**src/rtl/axi_lite_pkg.sv**
```systemverilog
// Shared AXI-Lite response codes and FSM state encodings for the parametrised
// master and its timeout counter.
package axi_lite_pkg;

    localparam logic [1:0] RESP_OKAY    = 2'b00;
    localparam logic [1:0] RESP_EXOKAY  = 2'b01;
    localparam logic [1:0] RESP_SLVERR  = 2'b10;
    localparam logic [1:0] RESP_DECERR  = 2'b11;
    localparam logic [1:0] RESP_TIMEOUT = RESP_SLVERR;

    typedef enum logic [1:0] {W_IDLE, W_AD, W_RESP, W_DONE} wr_state_t;
    typedef enum logic [1:0] {R_IDLE, R_ADDR, R_DATA, R_DONE} rd_state_t;

endpackage

```
**src/rtl/axi_lite_timeout_ctr.sv**
```systemverilog
// Saturating no-progress counter; expired marks the TO_CYC-th consecutive
// waiting cycle so the owning FSM can abort at the end of that cycle.
module axi_lite_timeout_ctr #(
    parameter int TO_W   = 8,
    parameter int TO_CYC = 255
) (
    input  logic clk,
    input  logic rst_n,
    input  logic clr,
    input  logic en,
    output logic expired
);

    localparam logic [TO_W-1:0] LAST = (TO_CYC == 0) ? '0 : TO_W'(TO_CYC - 1);

    logic [TO_W-1:0] cnt;

    always_ff @(posedge clk or negedge rst_n) begin
        if (!rst_n) begin
            cnt <= '0;
        end else if (clr) begin
            cnt <= '0;
        end else if (en && cnt != '1) begin
            cnt <= cnt + 1'b1;
        end
    end

    assign expired = (TO_CYC != 0) && en && (cnt == LAST);

endmodule

```
**src/rtl/axi_lite_master_param.sv**
```systemverilog
// AXI4-Lite master: independent write and read FSMs turning simple command
// handshakes into AXI-Lite transactions with per-phase timeout recovery.
module axi_lite_master_param
    import axi_lite_pkg::*;
#(
    parameter int ADDR_W = 32,
    parameter int DATA_W = 32,
    parameter int TO_W   = 8,
    parameter int TO_CYC = 255
) (
    input  logic                  m_axi_aclock,
    input  logic                  m_axi_areset,
    input  logic                  wr_cmd_valid,
    output logic                  wr_cmd_ready,
    input  logic [ADDR_W-1:0]     wr_cmd_addr,
    input  logic [DATA_W-1:0]     wr_cmd_data,
    input  logic [DATA_W/8-1:0]   wr_cmd_strb,
    output logic                  wr_done,
    output logic [1:0]            wr_resp,
    output logic                  wr_timeout,
    input  logic                  rd_cmd_valid,
    output logic                  rd_cmd_ready,
    input  logic [ADDR_W-1:0]     rd_cmd_addr,
    output logic                  rd_done,
    output logic [DATA_W-1:0]     rd_data,
    output logic [1:0]            rd_resp,
    output logic                  rd_timeout,
    output logic [ADDR_W-1:0]     m_axi_awaddr,
    output logic                  m_axi_awvalid,
    input  logic                  m_axi_awready,
    output logic [DATA_W-1:0]     m_axi_wdata,
    output logic [DATA_W/8-1:0]   m_axi_wstrb,
    output logic                  m_axi_wvalid,
    input  logic                  m_axi_wready,
    input  logic [1:0]            m_axi_bresp,
    input  logic                  m_axi_bvalid,
    output logic                  m_axi_bready,
    output logic [ADDR_W-1:0]     m_axi_araddr,
    output logic                  m_axi_arvalid,
    input  logic                  m_axi_arready,
    input  logic [DATA_W-1:0]     m_axi_rdata,
    input  logic [1:0]            m_axi_rresp,
    input  logic                  m_axi_rvalid,
    output logic                  m_axi_rready
);

    wr_state_t  wr_state, wr_state_nxt;
    rd_state_t  rd_state, rd_state_nxt;
    logic       awvalid_nxt, wvalid_nxt, bready_nxt, wr_done_nxt, wr_timeout_nxt, wr_cmd_ready_nxt;
    logic       arvalid_nxt, rready_nxt, rd_done_nxt, rd_timeout_nxt, rd_cmd_ready_nxt;
    logic [1:0] wr_resp_nxt, rd_resp_nxt;
    logic       wr_accept, rd_accept, aw_hs, w_hs, b_hs, ar_hs, r_hs;
    logic       wr_wait, rd_wait, wr_clr, rd_clr, wr_expired, rd_expired;

    assign wr_accept = (wr_state == W_IDLE) && wr_cmd_valid && wr_cmd_ready;
    assign rd_accept = (rd_state == R_IDLE) && rd_cmd_valid && rd_cmd_ready;
    assign aw_hs     = m_axi_awvalid && m_axi_awready;
    assign w_hs      = m_axi_wvalid && m_axi_wready;
    assign b_hs      = m_axi_bready && m_axi_bvalid;
    assign ar_hs     = m_axi_arvalid && m_axi_arready;
    assign r_hs      = m_axi_rready && m_axi_rvalid;
    assign wr_wait   = (wr_state == W_AD) || (wr_state == W_RESP);
    assign rd_wait   = (rd_state == R_ADDR) || (rd_state == R_DATA);
    assign wr_clr    = !wr_wait || aw_hs || w_hs || b_hs;
    assign rd_clr    = !rd_wait || ar_hs || r_hs;

    axi_lite_timeout_ctr #(.TO_W(TO_W), .TO_CYC(TO_CYC)) u_wr_to (
        .clk(m_axi_aclock), .rst_n(m_axi_areset), .clr(wr_clr), .en(wr_wait), .expired(wr_expired)
    );

    axi_lite_timeout_ctr #(.TO_W(TO_W), .TO_CYC(TO_CYC)) u_rd_to (
        .clk(m_axi_aclock), .rst_n(m_axi_areset), .clr(rd_clr), .en(rd_wait), .expired(rd_expired)
    );

    // Outputs are registered from next-state values, so each pulse or valid
    // appears in the cycle its state is entered.
    always_comb begin
        wr_state_nxt   = wr_state;
        awvalid_nxt    = 1'b0;
        wvalid_nxt     = 1'b0;
        bready_nxt     = 1'b0;
        wr_done_nxt    = 1'b0;
        wr_resp_nxt    = wr_resp;
        wr_timeout_nxt = wr_timeout;
        case (wr_state)
            W_IDLE: begin
                if (wr_accept) begin
                    wr_state_nxt = W_AD;
                    awvalid_nxt  = 1'b1;
                    wvalid_nxt   = 1'b1;
                end
            end
            W_AD: begin
                awvalid_nxt = m_axi_awvalid && !m_axi_awready;
                wvalid_nxt  = m_axi_wvalid && !m_axi_wready;
                if (!awvalid_nxt && !wvalid_nxt) begin
                    wr_state_nxt = W_RESP;
                    bready_nxt   = 1'b1;
                end else if (wr_expired && !aw_hs && !w_hs) begin
                    awvalid_nxt    = 1'b0;
                    wvalid_nxt     = 1'b0;
                    wr_state_nxt   = W_DONE;
                    wr_done_nxt    = 1'b1;
                    wr_resp_nxt    = RESP_TIMEOUT;
                    wr_timeout_nxt = 1'b1;
                end
            end
            W_RESP: begin
                if (b_hs) begin
                    wr_state_nxt   = W_DONE;
                    wr_done_nxt    = 1'b1;
                    wr_resp_nxt    = m_axi_bresp;
                    wr_timeout_nxt = 1'b0;
                end else if (wr_expired) begin
                    wr_state_nxt   = W_DONE;
                    wr_done_nxt    = 1'b1;
                    wr_resp_nxt    = RESP_TIMEOUT;
                    wr_timeout_nxt = 1'b1;
                end else begin
                    bready_nxt = 1'b1;
                end
            end
            default: wr_state_nxt = W_IDLE;
        endcase
        wr_cmd_ready_nxt = (wr_state_nxt == W_IDLE);
    end

    always_comb begin
        rd_state_nxt   = rd_state;
        arvalid_nxt    = 1'b0;
        rready_nxt     = 1'b0;
        rd_done_nxt    = 1'b0;
        rd_resp_nxt    = rd_resp;
        rd_timeout_nxt = rd_timeout;
        case (rd_state)
            R_IDLE: begin
                if (rd_accept) begin
                    rd_state_nxt = R_ADDR;
                    arvalid_nxt  = 1'b1;
                end
            end
            R_ADDR: begin
                if (ar_hs) begin
                    rd_state_nxt = R_DATA;
                    rready_nxt   = 1'b1;
                end else if (rd_expired) begin
                    rd_state_nxt   = R_DONE;
                    rd_done_nxt    = 1'b1;
                    rd_resp_nxt    = RESP_TIMEOUT;
                    rd_timeout_nxt = 1'b1;
                end else begin
                    arvalid_nxt = 1'b1;
                end
            end
            R_DATA: begin
                if (r_hs) begin
                    rd_state_nxt   = R_DONE;
                    rd_done_nxt    = 1'b1;
                    rd_resp_nxt    = m_axi_rresp;
                    rd_timeout_nxt = 1'b0;
                end else if (rd_expired) begin
                    rd_state_nxt   = R_DONE;
                    rd_done_nxt    = 1'b1;
                    rd_resp_nxt    = RESP_TIMEOUT;
                    rd_timeout_nxt = 1'b1;
                end else begin
                    rready_nxt = 1'b1;
                end
            end
            default: rd_state_nxt = R_IDLE;
        endcase
        rd_cmd_ready_nxt = (rd_state_nxt == R_IDLE);
    end

    always_ff @(posedge m_axi_aclock or negedge m_axi_areset) begin
        if (!m_axi_areset) begin
            wr_state      <= W_IDLE;
            wr_cmd_ready  <= 1'b0;
            m_axi_awaddr  <= '0;
            m_axi_wdata   <= '0;
            m_axi_wstrb   <= '0;
            m_axi_awvalid <= 1'b0;
            m_axi_wvalid  <= 1'b0;
            m_axi_bready  <= 1'b0;
            wr_done       <= 1'b0;
            wr_resp       <= RESP_OKAY;
            wr_timeout    <= 1'b0;
        end else begin
            wr_state      <= wr_state_nxt;
            wr_cmd_ready  <= wr_cmd_ready_nxt;
            m_axi_awvalid <= awvalid_nxt;
            m_axi_wvalid  <= wvalid_nxt;
            m_axi_bready  <= bready_nxt;
            wr_done       <= wr_done_nxt;
            wr_resp       <= wr_resp_nxt;
            wr_timeout    <= wr_timeout_nxt;
            if (wr_accept) begin
                m_axi_awaddr <= wr_cmd_addr;
                m_axi_wdata  <= wr_cmd_data;
                m_axi_wstrb  <= wr_cmd_strb;
            end
        end
    end

    always_ff @(posedge m_axi_aclock or negedge m_axi_areset) begin
        if (!m_axi_areset) begin
            rd_state      <= R_IDLE;
            rd_cmd_ready  <= 1'b0;
            m_axi_araddr  <= '0;
            m_axi_arvalid <= 1'b0;
            m_axi_rready  <= 1'b0;
            rd_done       <= 1'b0;
            rd_data       <= '0;
            rd_resp       <= RESP_OKAY;
            rd_timeout    <= 1'b0;
        end else begin
            rd_state      <= rd_state_nxt;
            rd_cmd_ready  <= rd_cmd_ready_nxt;
            m_axi_arvalid <= arvalid_nxt;
            m_axi_rready  <= rready_nxt;
            rd_done       <= rd_done_nxt;
            rd_resp       <= rd_resp_nxt;
            rd_timeout    <= rd_timeout_nxt;
            if (rd_accept) begin
                m_axi_araddr <= rd_cmd_addr;
            end
            if (r_hs) begin
                rd_data <= m_axi_rdata;
            end
        end
    end

endmodule

```
**config.mk**
```make
export PLATFORM = asap7
export DESIGN_NAME = axi_lite_master_param
export DESIGN_NICKNAME = d
export VERILOG_FILES = /design/src/rtl/axi_lite_pkg.sv /design/src/rtl/axi_lite_timeout_ctr.sv /design/src/rtl/axi_lite_master_param.sv
export SDC_FILE = /design/constraint.sdc
export NUM_CORES = 1
export LEC_CHECK = 0
export BUFFER_PORTS_ARGS = -buffer_cell BUFx3_ASAP7_75t_R
export CORE_MARGIN = 0.5
export CORE_UTILIZATION = 25
export CORNER = TC
export CTS_BUF_LIST = BUFx8_ASAP7_75t_R
export CTS_CLUSTER_DIAMETER = 5
export DETAILED_ROUTE_END_ITERATION = 10
export GPL_ROUTABILITY_DRIVEN = 1
export PLACE_DENSITY = 0.56
export REMOVE_ABC_BUFFERS = 1
export SLEW_MARGIN = 20
export SYNTH_ARGS = -nofsm -noshare
export SYNTH_HDL_FRONTEND = slang
export SYNTH_SLANG_ARGS = --single-unit
export TNS_END_PERCENT = 50
```
**constraint.sdc**
```tcl
# times in ps, capacitances in fF
create_clock -name m_axi_aclock -period 425 [get_ports m_axi_aclock]
set_clock_uncertainty 15 [all_clocks]
set_input_delay 63.75 -clock m_axi_aclock [delete_from_list [all_inputs] [get_ports m_axi_aclock]]
set_output_delay 63.75 -clock m_axi_aclock [all_outputs]
set_load 5 [all_outputs]
```
==> out/metrics.sh, run 1 <==
STATUS='complete, no violations'
DRIVE_ABOVE_1_SHARE=0.368
CPMAXSTAGEDELAYCELL='OR5x1_ASAP7_75t_R'
WIRELENGTH_M2_UM=994
WORSTPATHMAXFANOUT=9
WIDTH_OF_THE_DIE_UM=21.9
CRITICAL_PATH.ENDPOINT_TYPE='register'
DRC=0
DRT_PRE_ANTENNA_ITERS=2
CTS_MAX_PATH_BUFFERS=2
FINAL.SETUP.TNS_PS=0
AREAGROWTHSYNTHTOFINISH_PCT=41.4
GRT_START_MAX_NET_PINS=65
DIE_HEIGHT_UM=21.9
WORST-ENDPOINT-REQUIRED_PS=468
FINAL.PERIOD_UTILIZATION=0.775
GRT_SETUP_UNREPAIRED='no'
YOSYSSEQAREASHARE=0.582
POWER.DENSITY_mW_PER_MM2=16300
TRITONCTS='built'
FIN_TOTAL_PWR_mW=2.51
POSTSYNTHAREAPERCELL_UM2=0.145
REG2REGPATHDEPTH=4
TOP_ROUTING_LAYER_IN_USE='M5'
CTS-ROOT-BUF='BUFx8_ASAP7_75t_R'
ROUTE.VIAS.TOTAL=8407
WORSTREG2REGEND='rd_resp[0]'
CTS_HOLD_BUFFERS=66
SETUP_VIOL=0
R2R_SETUP_SLK_PS=95
NUMBER_OF_DRC_VIOLATIONS_AFTER_DETAILED_ROUTING_ITERATION_0=161
GLOBALROUTETOTALUTIL=0.0680
LEAKAGE_POWER_nW=108
FINALCRITICALPERIOD_PS=330
PLACEMENTROWS=77
SYNTHESIS.INSTANCES=750
LAYOUT.CELLS.MOST_COMMON='BUFx3_ASAP7_75t_R'
INSERTION_DELAY_PS=67
HOLD_VIOL=0
SETUP.WORST_PATH.CLASS='register to register'
SLEW_WORST_PIN_PS=188
SETUP_REPAIR_BUFS_AFTER_CTS=0
FINAL.HOLD.WORST_SLACK_PS=9.36
LAST_WEIGHTED_CONGESTION_VALUE_OF_THE_ROUTABILITY_DRIVEN_PLACER=0.542
IO_BUFFERS=291
ANTENNA_CELLS_INSERTED=0
ROUTED_VIA_DENSITY=5.85
FINALWIRELENGTH_MM=2.60
PLACE_HPWL_MM=1.92
MAX-CAP-VIOLATIONS=0
YS_TYPES=36
ARRIVAL_PS=373
SYNTH_AREA_UM2=109
CTS_BUFFERS=17
START_KIND='register'
WL_PER_CELL_UM=1.81
GRT_FIRST_PASS_WIRELENGTH_MM=4.16
WORSTPATHCELLLIST='OR4x1 > OR5x1 > OR3x1 > AO33x2'
LAYOUT_COMMON_CELLS='BUFx3_ASAP7_75t_R, INVx1_ASAP7_75t_R, DFFASRHQNx1_ASAP7_75t_R, TIEHIx1_ASAP7_75t_R, AO21x1_ASAP7_75t_R'
CTSHTREEMAXLEVEL=4
SLEW_HEADROOM=0.412
WL_M4_UM=322
SYNTH-SEQ-CELLS=167
DETAILROUTE.WIRELENGTH.M3_MM=1.18
DESIGN.CORE.AREA_UM2=432
TOP_LEVEL_PORTS=292
TIMING.FINAL.MAX_SLEW_VIOLATIONS=0
ANTENNA_LEFT=0
VDD.IR_DROP.WORST_mV=5.07
INITIAL_CORE_UTIL=0.252
DIE-AREA_UM2=478
MIN_PATH_TYPE='primary input to asynchronous set/reset pin'
CRIT-REG2REG-LAUNCH='u_rd_to.cnt[4]'
CTS_REPAIR_RESIZE_COUNT=0
FINALNETCOUNT=1415
MAX_FREQ_MHz=3030
TRITONCTS_SINK_COUNT=167
CRIT_PATH_MAX_INCR_DELAY_PS=85
GR-TOTAL-OVERFLOW=0
GRT_PASS1_VIAS=8080
SYNTHESIS.YOSYS.WARNINGS=1
CLK_TRANSITION_REPORTED_PATHS_PS=17
state kept, by name, indices dropped and copies added, names as in the netlist, 2 cells and up:
| signal | flops |
|---|---|
| m_axi_awaddr | 32 |
| m_axi_wstrb | 4 |
| wr_resp | 2 |
| rd_state | 2 |
| rd_resp | 2 |
| m_axi_wdata | 32 |
| u_wr_to.cnt | 8 |
| wr_state | 2 |
| u_rd_to.cnt | 8 |
| rd_data | 32 |
| m_axi_araddr | 32 |
stage by stage:
step                instances  setup WS (ps)  utilization  area (um2)
floorplan                 880           -276            -         113
detailed placement       1338           97.0        0.335         145
CTS                      1435           94.6        0.356         154
finish                   1436           95.4        0.356         154
global route             1436           89.7        0.356         154
global placement         1338           99.7        0.335         145
layer usage:
layer | up-vias | global-route usage
M4 | 150 | 0.0372
M3 | 527 | 0.126
M6 | 0 | 0
M2 | 4508 | 0.151
M5 | 0 | 0.0235
M1 | 3222 | -
M7 | - | 0
critical path: cells and delay by family (launching register included):
family | cells | cell delay [ps]
AOI/OAI and AO/OA | 1 | 41
and+or+nand+nor | 3 | 185
DFF | 1 | 80
cell usage after synthesis:
master,number,area [um2]
OR4x2_ASAP7_75t_R,2,0.233
AO22x1_ASAP7_75t_R,1,0.131
XNOR2x2_ASAP7_75t_R,1,0.160
BUFx3_ASAP7_75t_R,2,0.175
NOR3x1_ASAP7_75t_R,3,0.481
OR3x1_ASAP7_75t_R,9,0.787
OA211x2_ASAP7_75t_R,9,1.05
AOI211x1_ASAP7_75t_R,2,0.350
NAND2x1_ASAP7_75t_R,19,1.66
OA22x2_ASAP7_75t_R,1,0.146
BUFx6f_ASAP7_75t_R,2,0.292
AOI22x1_ASAP7_75t_R,1,0.146
AOI221x1_ASAP7_75t_R,1,0.204
OR2x2_ASAP7_75t_R,4,0.350
AO32x1_ASAP7_75t_R,4,0.467
AND3x1_ASAP7_75t_R,36,3.15
NOR2x1_ASAP7_75t_R,74,6.47
DFFASRHQNx1_ASAP7_75t_R,167,63.3
OAI21x1_ASAP7_75t_R,5,0.583
OR5x1_ASAP7_75t_R,3,0.350
AO21x2_ASAP7_75t_R,1,0.102
AO221x1_ASAP7_75t_R,2,0.292
BUFx2_ASAP7_75t_R,32,2.33
AO33x2_ASAP7_75t_R,1,0.146
OA33x2_ASAP7_75t_R,1,0.146
OR2x4_ASAP7_75t_R,1,0.117
AO21x1_ASAP7_75t_R,136,11.9
INVx1_ASAP7_75t_R,165,7.22
OA21x2_ASAP7_75t_R,7,0.714
AND2x2_ASAP7_75t_R,43,3.76
OR5x2_ASAP7_75t_R,1,0.131
OR4x1_ASAP7_75t_R,6,0.612
AND4x1_ASAP7_75t_R,3,0.306
TIEHIx1_ASAP7_75t_R,1,0.0437
AOI21x1_ASAP7_75t_R,3,0.350
XOR2x2_ASAP7_75t_R,1,0.160
kinds of logic after synthesis:
| kind of cell | share of synthesized area |
|---|---|
| other cells | 0.000402 |
| xor+xnor | 0.00295 |
| buf+inv | 0.0920 |
| simple gates | 0.169 |
| flops | 0.582 |
| compound gates | 0.154 |
report_power, final:
group | internal, mW | switching (mW) | total, mW
registers | 0.733 | 0.116 | 0.849
logic | 0.564 | 0.754 | 1.32
clock network | 0.174 | 0.166 | 0.340
how the worst max path moves through the flow:
stage	slack, ps	end	start	cells after the start
global route	90	rd_resp[0]	u_rd_to.cnt[4]	4
global placement	100	wr_done	u_wr_to.cnt[5]	4
detailed placement	97	wr_done	u_wr_to.cnt[5]	4
CTS	95	rd_resp[0]	u_rd_to.cnt[4]	4
floorplan	-276	m_axi_awaddr[1]	wr_cmd_ready	3
finish	95	rd_resp[0]	u_rd_to.cnt[4]	4
cell type report:
class                   instances  area [um2]
clock inverters                10       0.671
fillers                      2147         278
inverters                     165        7.22
clock buffers                  21        3.67
well taps                     154        4.49
tie cells                     167        7.30
repair buffers                371        31.7
multi-input cells             381        35.5
flip-flops and latches        167        63.3
No activity file was read; power rests on OpenSTA's default activity.
==> run 2, diff against run 1 <==
==> constraint.sdc (replaced) <==
# times in ps, capacitances in fF
create_clock -name m_axi_aclock -period 309 [get_ports m_axi_aclock]
set_clock_uncertainty 15 [all_clocks]
set_input_delay 46.35 -clock m_axi_aclock [delete_from_list [all_inputs] [get_ports m_axi_aclock]]
set_output_delay 46.35 -clock m_axi_aclock [all_outputs]
set_load 5 [all_outputs]
==> out/metrics.sh, run 2 (same netlist as run 1, synthesis figures left out) <==
STATUS='complete, no violations'
PLACE_HPWL_MM=1.98  # +2.8%
LAYOUT_COMMON_CELLS='BUFx3_ASAP7_75t_R, BUFx2_ASAP7_75t_R, INVx1_ASAP7_75t_R'
LAYOUT.CELLS.MOST_COMMON='BUFx3_ASAP7_75t_R'
START_KIND='register'
TRITONCTS='built'
ANTENNA_LEFT=0  # unchanged
PLACEMENTROWS=77  # unchanged
HOLD_VIOL=0  # unchanged
LAYOUT.FILLER_CELLS=2035  # -5.2%
WL_PER_CELL_UM=1.67  # -7.6%
TRITONCTS_SINK_COUNT=167  # unchanged
ROUTED_VIA_DENSITY=5.64  # -3.7%
SLEW_WORST_PIN_PS=120  # -68.2 ps
FINAL.PERIOD_UTILIZATION=0.958
NUMBER_OF_DRC_VIOLATIONS_AFTER_DETAILED_ROUTING_ITERATION_0=194  # +20%
GRT_START_MAX_NET_PINS=44  # -32%
DIE_HEIGHT_UM=21.9  # unchanged
INSERTION_DELAY_PS=73  # +6 ps
CLK_TRANSITION_REPORTED_PATHS_PS=18  # about the same
WIDTH_OF_THE_DIE_UM=21.9  # unchanged
DIE-AREA_UM2=478  # unchanged
WL_M4_UM=321  # -0.31%
TOP_LEVEL_PORTS=292  # unchanged
FINALNETCOUNT=1636  # +16%
LEAKAGE_POWER_nW=126  # +16%
CTSHTREEMAXLEVEL=4  # unchanged
MIN_PATH_TYPE='primary input to register'
CTS_MAX_PATH_BUFFERS=2  # unchanged
GRT_FIRST_PASS_WIRELENGTH_MM=4.31  # +3.5%
MAX_FREQ_MHz=3380
ANTENNA_CELLS_INSERTED=0  # unchanged
AREAGROWTHSYNTHTOFINISH_PCT=56.6
GR-TOTAL-OVERFLOW=0  # unchanged
CTS_BUFFERS=17  # unchanged
POWER.DENSITY_mW_PER_MM2=20600  # +26%
DRT_PRE_ANTENNA_ITERS=3  # +1
SLEW_HEADROOM=0.625  # +0.213
INITIAL_CORE_UTIL=0.252  # unchanged
WORSTPATHMAXFANOUT=33  # +24
MAX-CAP-VIOLATIONS=0  # unchanged
GLOBALROUTETOTALUTIL=0.0712  # +0.00320
DETAILROUTE.WIRELENGTH.M3_MM=1.29  # +9.0%
GRT_PASS1_VIAS=8715  # +7.9%
FINALWIRELENGTH_MM=2.78  # +6.6%
FF_LATCH_AREA_UM2=63.3  # unchanged
FINAL_CORE_UTIL=0.394  # +0.0383
DESIGN.CORE.AREA_UM2=432  # unchanged
FINAL.SETUP.TNS_PS=0  # unchanged
DRC=0  # unchanged
LAST_WEIGHTED_CONGESTION_VALUE_OF_THE_ROUTABILITY_DRIVEN_PLACER=0.546  # +0.89%
CTS-ROOT-BUF='BUFx8_ASAP7_75t_R'
IO_BUFFERS=291  # unchanged
FINALCRITICALPERIOD_PS=296
SETUP_REPAIR_BUFS_AFTER_CTS=0  # unchanged
WIRELENGTH_M2_MM=1.05  # +5.5%
DRIVE_ABOVE_1_SHARE=0.461  # +0.0929
TIMING.FINAL.MAX_SLEW_VIOLATIONS=0  # unchanged
SETUP_VIOL=0  # unchanged
ARRIVAL_PS=235  # -138 ps
WORST-ENDPOINT-REQUIRED_PS=248  # -221 ps
VDD.IR_DROP.WORST_mV=6.86  # +35%
CRITICAL_PATH.ENDPOINT_TYPE='output port'
MULTI_INPUT_COMB_AREA_UM2=35.5  # unchanged
SETUP.WORST_PATH.CLASS='register to output port'
ROUTE.VIAS.TOTAL=9339  # +11%
[run 2: cell types whose count changed in the layout (fill, tap and decap cells not counted), moves of 2 or more]
cell	before	now
BUFx6f_ASAP7_75t_R	4	7
INVx3_ASAP7_75t_R	2	4
BUFx3_ASAP7_75t_R	299	313
BUFx2_ASAP7_75t_R	67	270
[run 2: repair_timing]
action	4_1_cts	5_1_grt
hold buffers	208	62
endpoints found under the hold margin	177	68
resized for setup	0	4
endpoints found under the setup margin	0	1
[run 2: worst paths after layout]
path / start / to / slack, ps / cells after the start
worst max-delay path: m_axi_rready / m_axi_rready / 13 / 3
worst min-delay path: rd_cmd_addr[6] / m_axi_araddr[6] / 8 / 4
worst max register to register: wr_state[0] / m_axi_wstrb[0] / 15 / 5
worst min register to register: rd_data[5] / rd_data[5] / 55 / 2
max in group asynchronous: m_axi_areset / m_axi_awaddr[15] / 164 / 5
min in group asynchronous: m_axi_areset / u_rd_to.cnt[6] / 18 / 4
[run 2: worst max-delay path: stages (launching register included)]
cell and delay (ps):
DFFASRHQNx1_ASAP7_75t_R 56, INVx1_ASAP7_75t_R 21, BUFx6f_ASAP7_75t_R 30, BUFx3_ASAP7_75t_R 35
[run 2: per-layer routing]
metal,track usage,share of wire
M2,0.154,0.38
M3,0.133,0.46
M4,0.0408,0.12
M5,0.0252,0.041
M6,0,0
M7,0,0
[run 2: cell type report]
class / instances / area share
Sequential cell: 167 / 0.372
Clock inverter: 11 / 0.00419
Tie cell: 167 / 0.0429
Multi-Input combinational cell: 381 / 0.208
Inverter: 165 / 0.0424
Timing Repair Buffer: 592 / 0.284
Tap cell: 154 / 0.0264
Clock buffer: 20 / 0.0205
[run 2: metrics by stage]
stage | area, um2 | std cells | total power [mW] | hold slack, ps | worst slack, ps
floorplan | 113 | 880 | 2.42 | 10.2 | -392
global placement | 146 | 1356 | 3.00 | 54.0 | 21.1
detailed placement | 146 | 1356 | 3.01 | 54.4 | 19.6
CTS | 166 | 1595 | 3.52 | 0.235 | 6.26
global route | 170 | 1657 | 3.64 | 0.0357 | -0.114
finish | 170 | 1657 | 3.51 | 7.82 | 12.9
[run 2: report_power, final]
group / leakage [nW] / internal, mW / total [mW] / switching [mW]
sequential: 27.9 / 1.01 / 1.17 / 0.157
clock: 5.47 / 0.229 / 0.460 / 0.231
combinational: 92.2 / 0.823 / 1.88 / 1.06
==> run 3, diff against run 2 <==
==> constraint.sdc (replaced) <==
# times in ps, capacitances in fF
create_clock -name m_axi_aclock -period 309 [get_ports m_axi_aclock]
set_clock_uncertainty 15 [all_clocks]
set_input_delay 61.8 -clock m_axi_aclock [delete_from_list [all_inputs] [get_ports m_axi_aclock]]
set_output_delay 61.8 -clock m_axi_aclock [all_outputs]
set_load 5 [all_outputs]
==> out/metrics.sh, run 3 (same netlist as run 1, synthesis figures left out) <==
MAX_FREQ_MHz=3390  # +0.36%
TIMING.FINAL.MAX_SLEW_VIOLATIONS=0  # unchanged
WORST_HOLD_PATH.ENDPOINT='rd_resp[0]'
WORST_HOLD_PATH.NUM_CELLS=2  # -2
SETUP.WORST_PATH.CLASS='register to output port'
SLEW_HEADROOM=0.568  # -0.0569
FINAL_CORE_UTIL=0.360  # -0.0346
SETUP_WS_PS=14.0  # +1.06 ps
PRE_CTS_WS_PS=22.1  # +2.45 ps
TOP_ROUTING_LAYER_IN_USE='M5'
LAYOUT.CELLS.MOST_COMMON='BUFx3_ASAP7_75t_R'
FINALWIRELENGTH_MM=2.63  # -5.3%
WIDTH_OF_THE_DIE_UM=21.9  # unchanged
ROUTED_VIA_DENSITY=5.83  # +3.4%
CLK_TRANSITION_REPORTED_PATHS_PS=18  # about the same
DETAILROUTE.WIRELENGTH.M3_MM=1.20  # -7.1%
DRT_PRE_ANTENNA_ITERS=2  # -1
HOLD_VIOL=0  # unchanged
DESIGN.CORE.AREA_UM2=432  # unchanged
CTSHTREEMAXLEVEL=4  # unchanged
WL_PER_CELL_UM=1.81  # +8.1%
COMB_POWER_SHARE=0.534  # -0.003
ANTENNA_LEFT=0  # unchanged
CELL_INTERNAL_PWR_mW=2.02  # -1.8%
LEAKAGE_POWER_nW=111  # -11%
PLACEMENTROWS=77  # unchanged
GRT_SETUP_UNREPAIRED='no'
WORSTREG2REGEND='wr_resp[1]'
AREAGROWTHSYNTHTOFINISH_PCT=42.8
ARRIVAL_PS=218  # -17 ps
WL_M4_UM=314  # -2.2%
CRITICAL_PATH.ENDPOINT_TYPE='output port'
GRT_FIRST_PASS_WIRELENGTH_MM=4.17  # -3.2%
WORSTPATHMAXFANOUT=19  # -42%
DIE-AREA_UM2=478  # unchanged
VDD.IR_DROP.WORST_mV=7.02  # +2.2%
CTS_MAX_PATH_BUFFERS=2  # unchanged
NET_SW_POWER_mW=1.42  # -2.1%
SETUP_VIOL=0  # unchanged
MIN_PATH_TYPE='primary input to register'
REG2REGPATHDEPTH=5  # unchanged
CLK_PWR_SHARE=0.128  # -0.003
FINAL.HOLD.WORST_SLACK_PS=6.62  # -1.19 ps
ANTENNA_CELLS_INSERTED=0  # unchanged
START_KIND='register'
POWER.DENSITY_mW_PER_MM2=22200  # +7.5%
TRITONCTS='built'
NUMBER_OF_DRC_VIOLATIONS_AFTER_DETAILED_ROUTING_ITERATION_0=208  # +7.2%
PLACE_HPWL_MM=1.98  # +0.28%
LAYOUT.FILLER_CELLS=2123  # +4.3%
SEQ_POWER_SHARE=0.339  # +0.007
ROUTE.VIAS.TOTAL=8460  # -9.4%
GRT_PASS1_VIAS=8066  # -7.4%
STATUS='complete, no violations'
SLEW_WORST_PIN_PS=138  # +18.2 ps
CTS-ROOT-BUF='BUFx8_ASAP7_75t_R'
WIRELENGTH_M2_UM=995  # -5.1%
FINALNETCOUNT=1434  # -12%
CTS_REPAIR_RESIZE_COUNT=0  # unchanged
R2R_SETUP_SLK_PS=23  # +8 ps
MAX-CAP-VIOLATIONS=0  # unchanged
INITIAL_CORE_UTIL=0.252  # unchanged
GLOBALROUTETOTALUTIL=0.0685  # -0.00271
DRC=0  # unchanged
CTS_BUFFERS=17  # unchanged
PLACED_CELLS=1356  # unchanged
FINAL.PERIOD_UTILIZATION=0.955  # -0.00344
LAYOUT_COMMON_CELLS='BUFx3_ASAP7_75t_R, INVx1_ASAP7_75t_R, DFFASRHQNx1_ASAP7_75t_R, TIEHIx1_ASAP7_75t_R, AO21x1_ASAP7_75t_R'
INSTANCES_NO_FILL=1451  # -12%
GRT_START_MAX_NET_PINS=43  # -2.3%
DIE_HEIGHT_UM=21.9  # unchanged
SW_RATIO=0.412  # -0.000620
FIN_TOTAL_PWR_mW=3.44  # -1.9%
WORST-ENDPOINT-REQUIRED_PS=232  # -15 ps
LAST_WEIGHTED_CONGESTION_VALUE_OF_THE_ROUTABILITY_DRIVEN_PLACER=0.551  # +0.81%
TOP_LEVEL_PORTS=292  # unchanged
TRITONCTS_SINK_COUNT=167  # unchanged
DRIVE_ABOVE_1_SHARE=0.376  # -0.0848
IO_BUFFERS=291  # unchanged
INSERTION_DELAY_PS=67  # -6 ps
WORST_HOLD_STARTPOINT='m_axi_rresp[0]'
CRIT-REG2REG-LAUNCH='u_wr_to.cnt[7]'
FINALCRITICALPERIOD_PS=295  # -1.06 ps
GR-TOTAL-OVERFLOW=0  # unchanged
run 3: cell types whose count changed in the layout (fill, tap and decap cells not counted), sizes merged:
cell / previous run / this run
BUF: 612 / 410
INV: 176 / 172
run 3: worst max-delay path: stages, from the launching register on:
cell and delay (ps):
DFFASRHQNx1_ASAP7_75t_R 56, INVx1_ASAP7_75t_R 22, BUFx3_ASAP7_75t_R 39, BUFx3_ASAP7_75t_R 33
run 3: power by group through the flow:
stage / Sequential, mW / Clock, mW / Combinational, mW
final: 1.17 / 0.439 / 1.84
after global routing: 1.18 / 0.472 / 1.92
after global placement: 1.18 / 0 / 1.82
after detailed placement: 1.18 / 0 / 1.83
after floorplan: 1.17 / 0 / 1.26
after CTS: 1.17 / 0.453 / 1.85
run 3: how the worst max path moves through the flow:
| stage | slack (ps) | endpoint | startpoint | cells after the start |
|---|---|---|---|---|
| floorplan | -392 | m_axi_awaddr[1] | wr_cmd_ready | 3 |
| global placement | 26 | wr_resp[1] | u_wr_to.cnt[4] | 5 |
| detailed placement | 22 | wr_resp[1] | u_wr_to.cnt[7] | 5 |
| CTS | 8 | m_axi_rready | m_axi_rready | 3 |
| global route | 0.6 | m_axi_rready | m_axi_rready | 3 |
| finish | 14 | m_axi_rready | m_axi_rready | 3 |
run 3: cell type report:
class / instances / area (um2) / area share
tie cells: 167 / 7.30 / 0.0470
clock inverters: 7 / 0.408 / 0.00263
flip-flops and latches: 167 / 63.3 / 0.407
well taps: 154 / 4.49 / 0.0289
multi-input cells: 381 / 35.5 / 0.228
inverters: 165 / 7.22 / 0.0464
clock buffers: 20 / 3.50 / 0.0225
repair buffers: 390 / 33.7 / 0.217
run 3: what timing repair did:
| action | 4_1_cts | 5_1_grt |
|---|---|---|
| hold buffers | 68 | 0 |
| setup buffers | 0 | 0 |
| endpoints found under the hold margin | 71 | 0 |
| setup endpoints to repair | 0 | 0 |
run 3: through the flow:
| step | cell area, um2 | TNS, ps |
|---|---|---|
| finish | 155 | 0 |
| global route | 155 | 0 |
| CTS | 155 | 0 |
| detailed placement | 147 | 0 |
| global placement | 147 | 0 |
| floorplan | 113 | -28143 |
run 3: layer usage:
layer / vias to the layer above / track usage
M1: 3256 / -
M4: 154 / 0.0377
M3: 519 / 0.126
M7: - / 0
M2: 4531 / 0.150
M6: 0 / 0
M5: 0 / 0.0262
